Note: the PDK is modified. The flow below ran on IHP SG13G2 with a modified .lib file, in which the cells' delays, pin capacitances and power were randomly rescaled. The results are therefore not those of the original IHP SG13G2. The other PDK files (.lef, .gds, wire RC) are unchanged.

===== src/rtl/arith_pkg.sv =====
// Shared constants for the add/subtract datapath stage.
package arith_pkg;

    // Operand/result width used throughout the datapath.
    localparam int WIDTH = 32;

    // Bits per carry-lookahead group.
    localparam int CLA_GROUP = 4;

    // Function select encodings.
    localparam logic FS_ADD = 1'b0;
    localparam logic FS_SUB = 1'b1;

    // Signedness encodings.
    localparam logic SF_UNSIGNED = 1'b0;
    localparam logic SF_SIGNED   = 1'b1;

endpackage


===== src/rtl/arith_unit_32_cla_adder.sv =====
// Two-level carry-lookahead adder: 4-bit groups with their own generate and
// propagate, and a flattened lookahead network producing every group carry
// directly from the group terms and the carry-in.
module cla_adder
    import arith_pkg::*;
#(
    parameter int WIDTH = arith_pkg::WIDTH
) (
    input  logic [WIDTH-1:0] a,
    input  logic [WIDTH-1:0] b,
    input  logic             cin,
    output logic [WIDTH-1:0] sum,
    output logic             cout
);

    localparam int NGROUPS = WIDTH / CLA_GROUP;

    logic [WIDTH-1:0]   bit_g;
    logic [WIDTH-1:0]   bit_p;
    logic [NGROUPS-1:0] grp_g;
    logic [NGROUPS-1:0] grp_p;
    logic [NGROUPS:0]   grp_c;

    assign bit_g = a & b;
    assign bit_p = a ^ b;

    genvar gi;
    generate
        for (gi = 0; gi < NGROUPS; gi++) begin : g_group
            localparam int L = gi * CLA_GROUP;
            logic [3:0] g;
            logic [3:0] p;
            logic [3:0] c;

            assign g = bit_g[L+3:L];
            assign p = bit_p[L+3:L];

            // Group generate/propagate feeding the second-level lookahead.
            assign grp_g[gi] = g[3] | (p[3] & g[2]) | (p[3] & p[2] & g[1])
                             | (p[3] & p[2] & p[1] & g[0]);
            assign grp_p[gi] = &p;

            // Bit carries inside the group, each expanded from the group carry-in.
            assign c[0] = grp_c[gi];
            assign c[1] = g[0] | (p[0] & grp_c[gi]);
            assign c[2] = g[1] | (p[1] & g[0]) | (p[1] & p[0] & grp_c[gi]);
            assign c[3] = g[2] | (p[2] & g[1]) | (p[2] & p[1] & g[0])
                        | (p[2] & p[1] & p[0] & grp_c[gi]);

            assign sum[L+3:L] = p ^ c;
        end
    endgenerate

    // Second-level lookahead: each group carry is a sum of products of group
    // generates/propagates and cin, so no carry ripples between groups.
    always_comb begin
        logic acc;
        logic prod;
        grp_c    = '0;
        grp_c[0] = cin;
        for (int j = 1; j <= NGROUPS; j++) begin
            acc = cin;
            for (int m = 0; m < j; m++) begin
                acc = acc & grp_p[m];
            end
            for (int k = 0; k < j; k++) begin
                prod = grp_g[k];
                for (int m = k + 1; m < j; m++) begin
                    prod = prod & grp_p[m];
                end
                acc = acc | prod;
            end
            grp_c[j] = acc;
        end
    end

    assign cout = grp_c[NGROUPS];

endmodule


===== src/rtl/arith_unit_32.sv =====
// Registered 32-bit add/subtract stage with a signed/unsigned overflow flag.
module arith_unit_32
    import arith_pkg::*;
#(
    parameter int WIDTH = arith_pkg::WIDTH
) (
    input  logic             clk,
    input  logic             rst_n,
    input  logic [WIDTH-1:0] A,
    input  logic [WIDTH-1:0] B,
    input  logic             FS,
    input  logic             SF,
    output logic [WIDTH-1:0] out,
    output logic             OF
);

    logic [WIDTH-1:0] b_eff;
    logic [WIDTH-1:0] sum_next;
    logic             carry;
    logic             of_next;
    logic [WIDTH-1:0] out_reg;
    logic             of_reg;

    // Subtract is A + ~B + 1: invert B here and feed FS in as carry-in.
    assign b_eff = (FS == FS_SUB) ? ~B : B;

    cla_adder #(
        .WIDTH (WIDTH)
    ) u_cla (
        .a    (A),
        .b    (b_eff),
        .cin  (FS),
        .sum  (sum_next),
        .cout (carry)
    );

    // Overflow: carry/borrow for unsigned, sign-rule for two's complement.
    always_comb begin
        logic a_msb;
        logic b_msb;
        logic s_msb;
        logic of_unsigned;
        logic of_signed;
        a_msb       = A[WIDTH-1];
        b_msb       = B[WIDTH-1];
        s_msb       = sum_next[WIDTH-1];
        of_unsigned = (FS == FS_SUB) ? ~carry : carry;
        if (FS == FS_SUB) begin
            of_signed = (a_msb != b_msb) && (s_msb != a_msb);
        end else begin
            of_signed = (a_msb == b_msb) && (s_msb != a_msb);
        end
        of_next = (SF == SF_SIGNED) ? of_signed : of_unsigned;
    end

    // Output registers; reset wins over the incoming sample.
    always_ff @(posedge clk) begin
        if (!rst_n) begin
            out_reg <= '0;
            of_reg  <= 1'b0;
        end else begin
            out_reg <= sum_next;
            of_reg  <= of_next;
        end
    end

    assign out = out_reg;
    assign OF  = of_reg;

endmodule


===== config.mk =====
export PLATFORM = ihp-sg13g2
export DESIGN_NAME = arith_unit_32
export DESIGN_NICKNAME = d
export VERILOG_FILES = /design/src/rtl/arith_pkg.sv /design/src/rtl/arith_unit_32_cla_adder.sv /design/src/rtl/arith_unit_32.sv
export SDC_FILE = /design/constraint.sdc
export NUM_CORES = 1
export LEC_CHECK = 0
export BUFFER_PORTS_ARGS = -buffer_cell sg13g2_buf_1
export CAP_MARGIN = 20
export CELL_PAD_IN_SITES_DETAIL_PLACEMENT = 1
export CELL_PAD_IN_SITES_GLOBAL_PLACEMENT = 2
export CORE_MARGIN = 22
export CORE_UTILIZATION = 34
export CTS_CLUSTER_SIZE = 7
export DETAILED_ROUTE_END_ITERATION = 7
export LIB_FILES = /design/modified/sg13g2_stdcell_typ_1p20V_25C.lib
export PLACE_DENSITY = 0.86
export SLEW_MARGIN = 10
export SYNTH_ARGS = -nofsm -noshare
export SYNTH_HDL_FRONTEND = slang
export SYNTH_SLANG_ARGS = --single-unit

===== constraint.sdc =====
create_clock -name clk -period 7.3 [get_ports clk]
set_clock_uncertainty 0.05 [all_clocks]
set_input_delay 1.46 -clock clk [delete_from_list [all_inputs] [get_ports clk]]
set_output_delay 1.46 -clock clk [all_outputs]
set_load 0.01 [all_outputs]

===== ihp-sg13g2_excerpts/config.mk =====
# From ihp-sg13g2/config.mk (excerpt)
# A value set with ?= is a default, which the design's own settings replace.
export DONT_USE_CELLS += \
sg13g2_lgcp_1 \
sg13g2_sighold \
sg13g2_slgcp_1 \
sg13g2_dfrbp_2
export MIN_ROUTING_LAYER    ?= Metal2
export MAX_ROUTING_LAYER    ?= Metal5

===== ihp-sg13g2_excerpts/tech.lef =====
# From ihp-sg13g2/lef/sg13g2_tech.lef (excerpt)
LAYER Metal1
  TYPE ROUTING ;
  DIRECTION HORIZONTAL ;
  PITCH 0.42 ;
  WIDTH 0.16 ;
END Metal1
LAYER Metal2
  TYPE ROUTING ;
  DIRECTION VERTICAL ;
  PITCH 0.48 ;
  WIDTH 0.20 ;
END Metal2
LAYER Metal3
  TYPE ROUTING ;
  DIRECTION HORIZONTAL ;
  PITCH 0.42 ;
  WIDTH 0.20 ;
END Metal3
LAYER Metal4
  TYPE ROUTING ;
  DIRECTION VERTICAL ;
  PITCH 0.48 ;
  WIDTH 0.20 ;
END Metal4
LAYER Metal5
  TYPE ROUTING ;
  DIRECTION HORIZONTAL ;
  PITCH 0.42 ;
  WIDTH 0.20 ;
END Metal5
# From ihp-sg13g2/lef/sg13g2_stdcell.lef (excerpt)
SITE CoreSite
  CLASS CORE ;
  SIZE 0.48 BY 3.78 ;
END CoreSite

===== ihp-sg13g2_excerpts/setRC.tcl =====
# From ihp-sg13g2/setRC.tcl (excerpt)
# Resistance in kohm and capacitance in pF, per um of wire. Final timing uses extracted values instead.
set_layer_rc -layer Metal2 -resistance 2.53519E-03 -capacitance 1.69121E-04
set_layer_rc -layer Metal3 -resistance 1.54329E-03 -capacitance 1.82832E-04
set_layer_rc -layer Metal4 -resistance 6.31424E-04 -capacitance 1.66454E-04
set_layer_rc -layer Metal5 -resistance 6.84051E-04 -capacitance 8.57431E-05
set_wire_rc -signal -resistance 2.07259E-03 -capacitance 1.73072E-04
set_wire_rc -clock -resistance 2.48603E-03 -capacitance 1.44812E-04

===== ihp-sg13g2_excerpts/modified/cells.lib =====
/* Modified .lib (not the original IHP SG13G2 values) */
/* An excerpt, not the whole library; the values are the modified ones that the flow read. It holds,
   for a selection of cell families, the type with the most total area after synthesis. Some cells
   of the worst setup path after layout are included. Delay tables are given for some arcs of that
   path, cut to the rows and columns near its slews and loads. Of an arc's conditions, only those
   that set its delay on the path are kept. The other tables are samples, cut to their first index
   points. Everything else is left out. */
/* /design/modified/sg13g2_stdcell_typ_1p20V_25C.lib (modified) */
library (sg13g2_stdcell_typ_1p20V_25C) {
  delay_model : table_lookup;
  capacitive_load_unit (1,pf);
  leakage_power_unit : "1pW";
  time_unit : "1ns";
  voltage_unit : "1V";
  nom_voltage : 1.2;
  power_lut_template (POWER_7x7ds1) {
    variable_1 : input_transition_time;
    variable_2 : total_output_net_capacitance;
  }
  lu_table_template (TIMING_DELAY_7x7ds1) {
    variable_1 : input_net_transition;
    variable_2 : total_output_net_capacitance;
  }
  power_lut_template (passive_POWER_7x1ds1) {
    variable_1 : input_transition_time;
  }
  cell (sg13g2_a21oi_1) {
    area : 9.072;
    cell_leakage_power : 140.807;
    pin (Y) {
      direction : "output";
      function : "!((A1*A2)+B1)";
    }
    pin (A1) {
      direction : "input";
      capacitance : 0.00316462;
    }
    pin (A2) {
      direction : "input";
      capacitance : 0.00320196;
    }
    pin (B1) {
      direction : "input";
      capacitance : 0.0030222;
    }
  }
  cell (sg13g2_a21oi_2) {
    area : 14.5152;
    pin (Y) {
      direction : "output";
      function : "!((A1*A2)+B1)";
      timing () {
        related_pin : "A1";
        timing_sense : negative_unate;
        timing_type : combinational;
        cell_fall (TIMING_DELAY_7x7ds1) {
          index_1 ("0.174, 0.3294, 0.6408, 1.263");
          index_2 ("0.001, 0.0468, 0.078");
          values ( \
            "0.116158, 0.305984, 0.404451", \
            "0.149685, 0.390048, 0.504788", \
            "0.19642, 0.515316, 0.660168", \
            "0.258962, 0.693763, 0.88447" \
          );
        }
      }
    }
    pin (A1) {
      direction : "input";
      capacitance : 0.00610369;
    }
    pin (A2) {
      direction : "input";
      capacitance : 0.00638429;
    }
    pin (B1) {
      direction : "input";
      capacitance : 0.00592212;
    }
  }
  cell (sg13g2_and2_1) {
    area : 9.072;
    cell_leakage_power : 108.712;
    pin (X) {
      direction : "output";
      function : "(A*B)";
      timing () {
        related_pin : "B";
        timing_sense : positive_unate;
        timing_type : combinational;
        cell_rise (TIMING_DELAY_7x7ds1) {
          index_1 ("0.0186, 0.0966, 0.174");
          index_2 ("0.001, 0.0234, 0.039");
          values ( \
            "0.10984, 0.216546, 0.28411", \
            "0.157762, 0.265692, 0.333343", \
            "0.190433, 0.30022, 0.367959" \
          );
        }
      }
    }
    pin (A) {
      direction : "input";
      capacitance : 0.00361044;
    }
    pin (B) {
      direction : "input";
      capacitance : 0.00360129;
    }
  }
  cell (sg13g2_buf_1) {
    area : 7.2576;
    pin (X) {
      direction : "output";
      function : "A";
      timing () {
        related_pin : "A";
        timing_sense : positive_unate;
        timing_type : combinational;
        cell_rise (TIMING_DELAY_7x7ds1) {
          index_1 ("0.0186, 0.0966, 0.174, 0.3294");
          index_2 ("0.039, 0.0648");
          values ( \
            "0.278059, 0.403933", \
            "0.337531, 0.463207", \
            "0.3751, 0.500988", \
            "0.430825, 0.556145" \
          );
        }
      }
    }
    pin (A) {
      direction : "input";
      capacitance : 0.00278397;
    }
  }
  cell (sg13g2_buf_4) {
    area : 14.5152;
    cell_leakage_power : 232.774;
    pin (X) {
      direction : "output";
      function : "A";
    }
    pin (A) {
      direction : "input";
      capacitance : 0.00455364;
    }
  }
  cell (sg13g2_dfrbpq_1) {
    area : 48.9888;
    cell_leakage_power : 362.466;
    pin (Q) {
      direction : "output";
      function : "IQ";
      timing () {
        related_pin : "CLK";
        timing_sense : non_unate;
        timing_type : rising_edge;
        cell_rise (TIMING_DELAY_7x7ds1) {
          index_1 ("0.0186, 0.0966, 0.174");
          index_2 ("0.001, 0.0234, 0.039");
          values ( \
            "0.268857, 0.381076, 0.45558", \
            "0.333479, 0.446687, 0.52139", \
            "0.377629, 0.49063, 0.565314" \
          );
        }
      }
    }
    pin (CLK) {
      direction : "input";
      capacitance : 0.00396064;
      internal_power () {
        rise_power (passive_POWER_7x1ds1) {
          index_1 ("0.0186, 0.0966");
          values ( \
            "0.0124829, 0.0120464" \
          );
        }
      }
    }
    pin (D) {
      direction : "input";
      capacitance : 0.00203006;
    }
    pin (RESET_B) {
      direction : "input";
      capacitance : 0.00727392;
    }
    ff (IQ,IQN) {
      clear : "RESET_B'";
      clocked_on : "CLK";
      next_state : "D";
    }
  }
  cell (sg13g2_inv_1) {
    area : 5.4432;
    cell_leakage_power : 59.223;
    pin (Y) {
      direction : "output";
      function : "!(A)";
      timing () {
        related_pin : "A";
        timing_sense : negative_unate;
        timing_type : combinational;
        cell_rise (TIMING_DELAY_7x7ds1) {
          index_1 ("0.0966, 0.174, 0.3294");
          index_2 ("0.001, 0.0234");
          values ( \
            "0.0529784, 0.169414", \
            "0.0657809, 0.21417", \
            "0.0817285, 0.283406" \
          );
        }
      }
    }
    pin (A) {
      direction : "input";
      capacitance : 0.0042725;
    }
  }
  cell (sg13g2_mux2_1) {
    area : 18.144;
    cell_leakage_power : 201.998;
    pin (X) {
      direction : "output";
      function : "(!S*A0)+(S*A1)";
      timing () {
        related_pin : "A0";
        timing_sense : positive_unate;
        timing_type : combinational;
        cell_rise (TIMING_DELAY_7x7ds1) {
          index_1 ("0.0186, 0.0966");
          index_2 ("0.001, 0.0234, 0.039");
          values ( \
            "0.104202, 0.197346, 0.255893", \
            "0.151042, 0.244625, 0.3033" \
          );
        }
      }
    }
    pin (A0) {
      direction : "input";
      capacitance : 0.00297519;
    }
    pin (A1) {
      direction : "input";
      capacitance : 0.00308653;
    }
    pin (S) {
      direction : "input";
      capacitance : 0.00540383;
    }
  }
  cell (sg13g2_nand2_1) {
    area : 7.2576;
    cell_leakage_power : 68.2463;
    pin (Y) {
      direction : "output";
      function : "!(A*B)";
      timing () {
        related_pin : "A";
        timing_sense : negative_unate;
        timing_type : combinational;
        cell_rise (TIMING_DELAY_7x7ds1) {
          index_1 ("0.0186, 0.0966, 0.174");
          index_2 ("0.001, 0.0234, 0.039");
          values ( \
            "0.0270344, 0.103364, 0.154814", \
            "0.0520097, 0.15412, 0.207406", \
            "0.0644734, 0.194337, 0.253986" \
          );
        }
      }
    }
    pin (A) {
      direction : "input";
      capacitance : 0.00305909;
    }
    pin (B) {
      direction : "input";
      capacitance : 0.00315681;
    }
  }
  cell (sg13g2_nor2_1) {
    area : 7.2576;
    cell_leakage_power : 77.1189;
    pin (Y) {
      direction : "output";
      function : "!(A+B)";
      timing () {
        related_pin : "B";
        timing_sense : negative_unate;
        timing_type : combinational;
        cell_fall (TIMING_DELAY_7x7ds1) {
          index_1 ("0.0186, 0.0966, 0.174, 0.3294");
          index_2 ("0.001, 0.0234");
          values ( \
            "0.0304948, 0.102499", \
            "0.0600431, 0.166496", \
            "0.0758156, 0.214278", \
            "0.0957282, 0.285727" \
          );
        }
      }
    }
    pin (A) {
      direction : "input";
      capacitance : 0.00450021;
    }
    pin (B) {
      direction : "input";
      capacitance : 0.00432021;
    }
  }
  cell (sg13g2_o21ai_1) {
    area : 9.072;
    cell_leakage_power : 98.7792;
    pin (Y) {
      direction : "output";
      function : "!((A1+A2)*B1)";
      timing () {
        related_pin : "B1";
        timing_sense : negative_unate;
        timing_type : combinational;
        when : "(!A1 * A2)";
        cell_fall (TIMING_DELAY_7x7ds1) {
          index_1 ("0.0186, 0.0966");
          index_2 ("0.001, 0.0234");
          values ( \
            "0.0485467, 0.199419", \
            "0.0815967, 0.262199" \
          );
        }
      }
      internal_power () {
        related_pin : "B1";
        rise_power (POWER_7x7ds1) {
          index_1 ("0.0186, 0.0966");
          index_2 ("0.001, 0.0234");
          values ( \
            "0.00233029, 0.00303695", \
            "0.00211926, 0.00271218" \
          );
        }
      }
    }
    pin (A1) {
      direction : "input";
      capacitance : 0.0047876;
    }
    pin (A2) {
      direction : "input";
      capacitance : 0.00474365;
    }
    pin (B1) {
      direction : "input";
      capacitance : 0.00455767;
    }
  }
  cell (sg13g2_or2_1) {
    area : 9.072;
    cell_leakage_power : 106.852;
    pin (X) {
      direction : "output";
      function : "(A+B)";
      timing () {
        related_pin : "B";
        timing_sense : positive_unate;
        timing_type : combinational;
        cell_rise (TIMING_DELAY_7x7ds1) {
          index_1 ("0.174, 0.3294");
          index_2 ("0.001, 0.0234");
          values ( \
            "0.155222, 0.25194", \
            "0.197888, 0.299602" \
          );
        }
      }
    }
    pin (A) {
      direction : "input";
      capacitance : 0.00333281;
    }
    pin (B) {
      direction : "input";
      capacitance : 0.00310111;
    }
  }
  cell (sg13g2_tiehi) {
    area : 7.2576;
    cell_leakage_power : 74.3246;
    pin (L_HI) {
      direction : "output";
      function : "1";
    }
  }
  cell (sg13g2_xnor2_1) {
    area : 14.5152;
    cell_leakage_power : 138.285;
    pin (Y) {
      direction : "output";
      function : "!(A^B)";
      internal_power () {
        related_pin : "B";
        rise_power (POWER_7x7ds1) {
          index_1 ("0.0186, 0.0966");
          index_2 ("0.001, 0.0234");
          values ( \
            "0.0128865, 0.012833", \
            "0.0123403, 0.0125957" \
          );
        }
      }
    }
    pin (A) {
      direction : "input";
      capacitance : 0.00708346;
    }
    pin (B) {
      direction : "input";
      capacitance : 0.00641127;
    }
  }
  cell (sg13g2_xor2_1) {
    area : 14.5152;
    pin (X) {
      direction : "output";
      function : "(A^B)";
      timing () {
        related_pin : "A";
        timing_sense : positive_unate;
        timing_type : combinational;
        when : "!B";
        cell_rise (TIMING_DELAY_7x7ds1) {
          index_1 ("0.174, 0.3294");
          index_2 ("0.001, 0.0234");
          values ( \
            "0.204426, 0.407144", \
            "0.260611, 0.462215" \
          );
        }
      }
    }
    pin (A) {
      direction : "input";
      capacitance : 0.00723904;
    }
    pin (B) {
      direction : "input";
      capacitance : 0.00647087;
    }
  }
}

(results with the modified .lib)
## Word-level counts from Yosys, hierarchy flattened

Index checks and enable logic that the tools add are counted.

- Logic and storage cells: 287
- Flip-flop bits (word level): 33

- Bitwise gates (word level): 268
- Equal/unequal tests: 3
- Muxes and demuxes: 4
- Reduce and logical (&&, ||, !) cells: 10

Operator list:

| kind | number |
|---|---|
| bitwise AND 1 bit | 148 |
| bitwise OR 1 bit | 108 |
| bitwise AND 32 bit | 1 |
| two-way mux 32 bit | 1 |
| inverter 32 bit | 1 |
| AND reduction 4 bit | 8 |
| bitwise XOR 32 bit | 1 |
| bitwise XOR 4 bit | 8 |
| two-way mux 1 bit | 3 |
| logical AND 1 bit | 2 |
| != test 1 bit | 2 |
| == test 1 bit | 1 |
| inverter 1 bit | 1 |

## Longest topological paths before layout

- Word-level depth: 27
- Gate-level depth with buffers: 20
- Mapped depth without buffers: 17

## By module

From an unflattened synthesis, not the netlist that was laid out.

- Cells, all modules: 406
- Area, all modules: 5638.7 um^2

Modules (own cells, without submodules):

| module | sequential area each (um^2) | times used | cells each | area each (um^2) |
|---|---|---|---|---|
| cla_adder | 0.0 | 1 | 294 | 3033.3 |
| arith_unit_32 | 1616.6 | 1 | 112 | 2605.5 |

## Worst setup path before layout

OpenSTA, ideal clock, no wires.

- Path kind: input port to flip-flop
- From: input A[12]
- To: register out_reg[28], in the netlist out[28]
- Path slack: 1.627 ns
- Stages: 20
- Arrival time: 5.375 ns
- Library setup time: 0.248 ns
- Buffers on the path: 3
- Data required time: 7.002 ns
- Path through: buf_4 -> and2_1 -> a221oi_1 -> a21o_1 -> a221oi_1 -> a22oi_1 -> or3_1 -> nand4_1 -> a22oi_1 -> buf_8 -> o21ai_1 -> a21oi_2 -> a221oi_1 -> buf_2 -> and2_2 -> and2_1 -> o21ai_1 -> o21ai_1 -> xnor2_1 -> nor2_1

- Word-level cells in the longest chain between the ends: 14
- Elaborated cells between the ends (all ways): 32
- Classes of those cells: 31 x bitwise; 1 x reduce/logical

Ends and longest elaborated chain:

| element | line | text |
|---|---|---|
| start, declared | arith_unit_32.sv:9 | `input logic [WIDTH-1:0] A,` |
| bitwise XOR 32 bit | arith_unit_32_cla_adder.sv:25 | `assign bit_p = a ^ b;` |
| AND reduction 4 bit | arith_unit_32_cla_adder.sv:41 | `assign grp_p[gi] = &p;` |
| bitwise AND 1 bit (on tied branches) (4 in a row) | arith_unit_32_cla_adder.sv:64, arith_unit_32_cla_adder.sv:69 |  |
| bitwise OR 1 bit (3 in a row) | arith_unit_32_cla_adder.sv:71 | `acc = acc \| prod;` |
| bitwise OR 1 bit * (4 in a row) | arith_unit_32_cla_adder.sv:71 |  |
| bitwise XOR 4 bit * | arith_unit_32_cla_adder.sv:50 | `assign sum[L+3:L] = p ^ c;` |
| end signal, assigned | arith_unit_32.sv:62 | `out_reg <= sum_next;` |
| end, declared | arith_unit_32.sv:21 | `logic [WIDTH-1:0] out_reg;` |

Mark *: on every way between the ends. The rest lies on a longest branch, timed or not.
A chain may end at the register's enable or synchronous reset.

## Final worst setup path

- From: input FS
- To: register out_reg[28], in the netlist out[28]

- Word-level cells in the longest chain between the ends: 20
- Elaborated cells between the ends (all ways): 102
- Classes of those cells: 1 x mux; 94 x bitwise; 7 x reduce/logical

Ends and longest elaborated chain:

| element | line | text |
|---|---|---|
| start, declared | arith_unit_32.sv:11 | `input logic FS,` |
| two-way mux 32 bit | arith_unit_32.sv:25 | `assign b_eff = (FS == FS_SUB) ? ~B : B;` |
| bitwise XOR 32 bit or bitwise AND 32 bit (tied branches) | arith_unit_32_cla_adder.sv:25, arith_unit_32_cla_adder.sv:24 |  |
| bitwise AND 1 bit (on tied branches) | arith_unit_32_cla_adder.sv:39, arith_unit_32_cla_adder.sv:40 |  |
| bitwise OR 1 bit (tied with other cells) | arith_unit_32_cla_adder.sv:39 | `assign grp_g[gi] = g[3] \| (p[3] & g[2]) \| (p[3] & p[2] & g[1])` |
| bitwise OR 1 bit or bitwise AND 1 bit (tied branches) | arith_unit_32_cla_adder.sv:39, arith_unit_32_cla_adder.sv:40 |  |
| bitwise OR 1 bit | arith_unit_32_cla_adder.sv:40 | `\| (p[3] & p[2] & p[1] & g[0]);` |
| bitwise AND 1 bit (6 in a row) | arith_unit_32_cla_adder.sv:69 | `prod = prod & grp_p[m];` |
| bitwise OR 1 bit (7 in a row) | arith_unit_32_cla_adder.sv:71 |  |
| bitwise XOR 4 bit * | arith_unit_32_cla_adder.sv:50 |  |

Marks and branches as above.

## Use of the excerpt's cells after synthesis

Instances and area:

| cell type | number | total area (um^2) |
|---|---|---|
| dfrbpq_1 | 33 | 1616.6 |
| xnor2_1 | 70 | 1016.1 |
| o21ai_1 | 60 | 544.3 |
| xor2_1 | 31 | 450.0 |
| nor2_1 | 57 | 413.7 |
| a21oi_1 | 42 | 381.0 |
| nand2_1 | 34 | 246.8 |
| and2_1 | 21 | 190.5 |
| buf_4 | 11 | 159.7 |
| inv_1 | 29 | 157.9 |
| or2_1 | 13 | 117.9 |
| buf_1 | 13 | 94.3 |
| mux2_1 | 4 | 72.6 |
| a21oi_2 | 2 | 29.0 |
| tiehi | 1 | 7.3 |
| other types (25) | 165 | 1880.6 |
| total | 586 | 7378.2 |

## Slew, load and delay along the final worst setup path

Loads are pin plus wire capacitance. Wire resistance can move a delay away from a plain table lookup.

- Path kind: input port to flip-flop
- Arrival at the input port: 1.4600 ns

Arc by arc:

| cell type | timing arc | transitions | wire delay to the input (ns) | input slew (ns) | fanout | output load (pF) | arc delay (ns) | arrival at the output (ns) |
|---|---|---|---|---|---|---|---|---|
| buf_1 | A -> X | rise -> rise | 0.0001 | 0.0001 | 6 | 0.0397 | 0.2665 | 1.7266 |
| buf_2 | A -> X | rise -> rise | 0.0012 | 0.2917 | 8 | 0.0497 | 0.3918 | 2.1195 |
| buf_1 | A -> X | rise -> rise | 0.0010 | 0.1928 | 6 | 0.0399 | 0.3858 | 2.5063 |
| xor2_1 | A -> X | rise -> rise | 0.0005 | 0.2939 | 3 | 0.0165 | 0.3874 | 2.8942 |
| or2_1 | B -> X | rise -> rise | 0.0002 | 0.2808 | 1 | 0.0060 | 0.2069 | 3.1013 |
| o21ai_1 | B1 -> Y | rise -> fall | 0.0001 | 0.0612 | 3 | 0.0154 | 0.1736 | 3.2750 |
| inv_1 | A -> Y | fall -> rise | 0.0002 | 0.2218 | 2 | 0.0097 | 0.1350 | 3.4102 |
| a21oi_1 | A2 -> Y | rise -> fall | 0.0000 | 0.1102 | 1 | 0.0052 | 0.1376 | 3.5479 |
| o21ai_1 | A1 -> Y | fall -> rise | 0.0000 | 0.1393 | 1 | 0.0040 | 0.2034 | 3.7513 |
| a22oi_1 | A1 -> Y | rise -> fall | 0.0000 | 0.1431 | 2 | 0.0139 | 0.2229 | 3.9743 |
| o21ai_1 | A1 -> Y | fall -> rise | 0.0003 | 0.1699 | 4 | 0.0288 | 0.5075 | 4.4820 |
| a21oi_2 | A1 -> Y | rise -> fall | 0.0009 | 0.4979 | 2 | 0.0092 | 0.2257 | 4.7086 |
| a221oi_1 | A1 -> Y | fall -> rise | 0.0001 | 0.1637 | 7 | 0.0377 | 0.6966 | 5.4053 |
| and2_2 | B -> X | rise -> rise | 0.0010 | 0.7462 | 4 | 0.0232 | 0.4544 | 5.8608 |
| and2_1 | B -> X | rise -> rise | 0.0003 | 0.1226 | 2 | 0.0092 | 0.2086 | 6.0697 |
| o21ai_1 | A2 -> Y | rise -> fall | 0.0000 | 0.0832 | 1 | 0.0053 | 0.1249 | 6.1946 |
| o21ai_1 | A2 -> Y | fall -> rise | 0.0000 | 0.1081 | 1 | 0.0075 | 0.2218 | 6.4164 |
| xnor2_1 | B -> Y | rise -> rise | 0.0001 | 0.2069 | 1 | 0.0050 | 0.2148 | 6.6313 |
| nor2_1 | B -> Y | rise -> fall | 0.0000 | 0.1544 | 1 | 0.0026 | 0.0808 | 6.7122 |

- Arrival time: 6.7122 ns
- Data required time: 7.3821 ns
- Path slack: 0.6700 ns

(results with the modified .lib)
==> results.toml <==
[power]
leakage_nw = 922
p_sw_mw = 0.217
clkPwrFrac = 0.236
p_sw_frac = 0.286
combPwrFrac = 0.340
seqPwrFrac = 0.425
peakVddDrop_mv = 3.12
p_int_mw = 0.542
p_per_area_nw_per_um2 = 92.4
total_power_mw = 0.761

[global_route]
grt_pass1_vias = 4375
grt_use_total = 0.0649
grt_max_degree = 9
grt_pass1_wl_mm = 27.8
grt_overflow = 0
antenna_found_initial = 0

[clock_network]
cts_htree_levels = 3
cts_buffers = 9
cts_tree = "built"
clk_pin_slew_ps = 60
postCtsSetupBuffers = 0
cts_num_sinks = 33
cts-resized-gates = 0
cts-root-buf = "buf_8"
holdBufCountCts = 0
clockBufferDepth = 2

[worst_setup_path]
crit_required_ps = 7380
crit_type = "primary input to flip-flop"
path_cells = "buf_1, buf_2, buf_1, xor2_1, or2_1, o21ai_1, inv_1, a21oi_1, o21ai_1, a22oi_1, o21ai_1, a21oi_2, a221oi_1, and2_2, and2_1, o21ai_1, o21ai_1, xnor2_1, nor2_1"
critPathMaxFanout = 8
cp_slowest_stage_delay_ps = 700
slowest_stage = "a221oi_1"
critPathCaptureType = "flip-flop"
cpMostUsedCell = "o21ai_1"
arrival_ps = 6710
cp-start-kind = "primary input"

[floorplan]
dieHeight_um = 191
tap-cell-count = 0
pin_count = 101
initial_core_util = 0.350
dieArea_sq_um = 36600
rows = 38
die_w_um = 191
core_sq_um = 21100

[sta]
drv_fanout = 0
worst_slew_pin_slew_ps = 746
setup_slack_ps = 670
hold_violations = 0
slew_headroom = 0.702
report.final.slew_viol_count = 0
fin_crit_ps = 6630
rsz0062_at_grt = "no"
setup_viol = 0
tns_ps = 0
final.period_utilization = 0.908
max_freq_mhz = 151
fin_hold_ws_ps = 1410

[layout]
final_cell_mix = "buf_1, xnor2_1, o21ai_1, nor2_1, a21oi_1"
mostFrequentLayoutCell = "buf_1"
syn_to_final_growth_pct = 11.6
largest_reg_flops = 32
num-nets-final = 781
antenna_cells = 0
drive_gt1_frac = 0.0279

[placed_design]
dp_hpwl_mm = 14.7
port-buffer-count = 100
place.gp.congestion = 0.516
place_ws_ps = 273

[detailed_routing]
drt_iter0_markers = 194
drt-wirelength-per-cell_um = 24.4
drt_wl_total_mm = 17.6
dr.pass1.iters = 4
drc_errors = 0
ant_nets = 0
vias_per_cell = 5.81
vias = 4168

[logic_synthesis]
synth_seq_cells = 33
yosysSeqAreaShare = 0.219
synth_area_per_cell_sq_um = 12.6
synth_ff_type = "dfrbpq_1"
synth_area_sq_um = 7380
synthCells = 586
synth_cell_type_count = 40
synth_warnings = 1

[min_path]
min_path_type = "primary input to flip-flop"

[flow_run]
max_cap_viol_count = 0

[outcome]
status = "completed"
## area by class of cell
type                            count  area [sq um]
Fill cell                        1659         12900
Clock inverter                      7          38.1
Clock buffer                        9           212
Tie cell                           33           240
Inverter                           30           165
Multi-Input combinational cell    476          5020
Sequential cell                    33          1620
Timing Repair Buffer              130           947
## through the flow
| step | utilization | instances | instance area [sq um] |
|---|---|---|---|
| after detailed placement | 0.378 | 702 | 7990 |
| after global placement | 0.378 | 702 | 7990 |
| after CTS | 0.390 | 718 | 8240 |
| after global routing | 0.390 | 718 | 8240 |
| after floorplan | - | 618 | 7610 |
| final | 0.390 | 718 | 8240 |
## power by group through the flow
stage | registers, mW | clock network, mW | logic [mW]
3_3_place_gp | 0.328 | 0 | 0.254
2_1_floorplan | 0.334 | 0 | 0.197
3_5_place_dp | 0.328 | 0 | 0.260
6_report | 0.323 | 0.179 | 0.258
5_1_grt | 0.324 | 0.194 | 0.285
4_1_cts | 0.323 | 0.185 | 0.261
## synth_stat cells, types with 13 or more instances
cell type  count  area, sq um
a21o_1        13          165
a21oi_1       42          381
a221oi_1      13          189
a22oi_1       25          271
and2_1        21          191
buf_1         13         94.3
buf_2         14          127
dfrbpq_1      33         1620
inv_1         29          158
nand2_1       34          247
nand2b_1      23          209
nand4_1       13          142
nor2_1        57          414
nor2b_1       13          118
o21ai_1       60          544
or2_1         13          118
xnor2_1       70         1020
xor2_1        31          450
## path summary, 6_finish.rpt
check / cells after the start / end / slack (ps) / startpoint
hold / removal: 2 / out[2] / 1410 / rst_n
setup / recovery: 19 / out[28] / 670 / FS
## routing by layer
metal / GRT usage / up-vias / share of wire / wire length, um
Metal2: 0.172 / 1863 / 0.56 / 9790
Metal4: 0.000491 / 0 / 0.022 / 378
Metal1: - / 2238 / - / -
Metal5: 0 / - / 0 / 0
Metal3: 0.0960 / 67 / 0.42 / 7380
## cells by family (layout without fill, tap and decap cells)
kind of cell / after synthesis / after routing / synth area share
AOI/OAI and AO/OA: 155 / 155 / 0.214
xor gates and xnor gates: 101 / 101 / 0.199
and+or+nand+nor: 216 / 216 / 0.257
DFF: 33 / 33 / 0.219
buffers and inverters: 76 / 176 / 0.100
other: 1 / 33 / 0.000984
muxes: 4 / 4 / 0.00984
## worst max-delay path: cells and delay by family
kind,cells,cell delay [ps]
and+or+nand+nor,4,950
xor gates and xnor gates,2,600
AOI/OAI and AO/OA,9,2510
buffers and inverters,4,1180
Power figures use the tool's default switching activity.
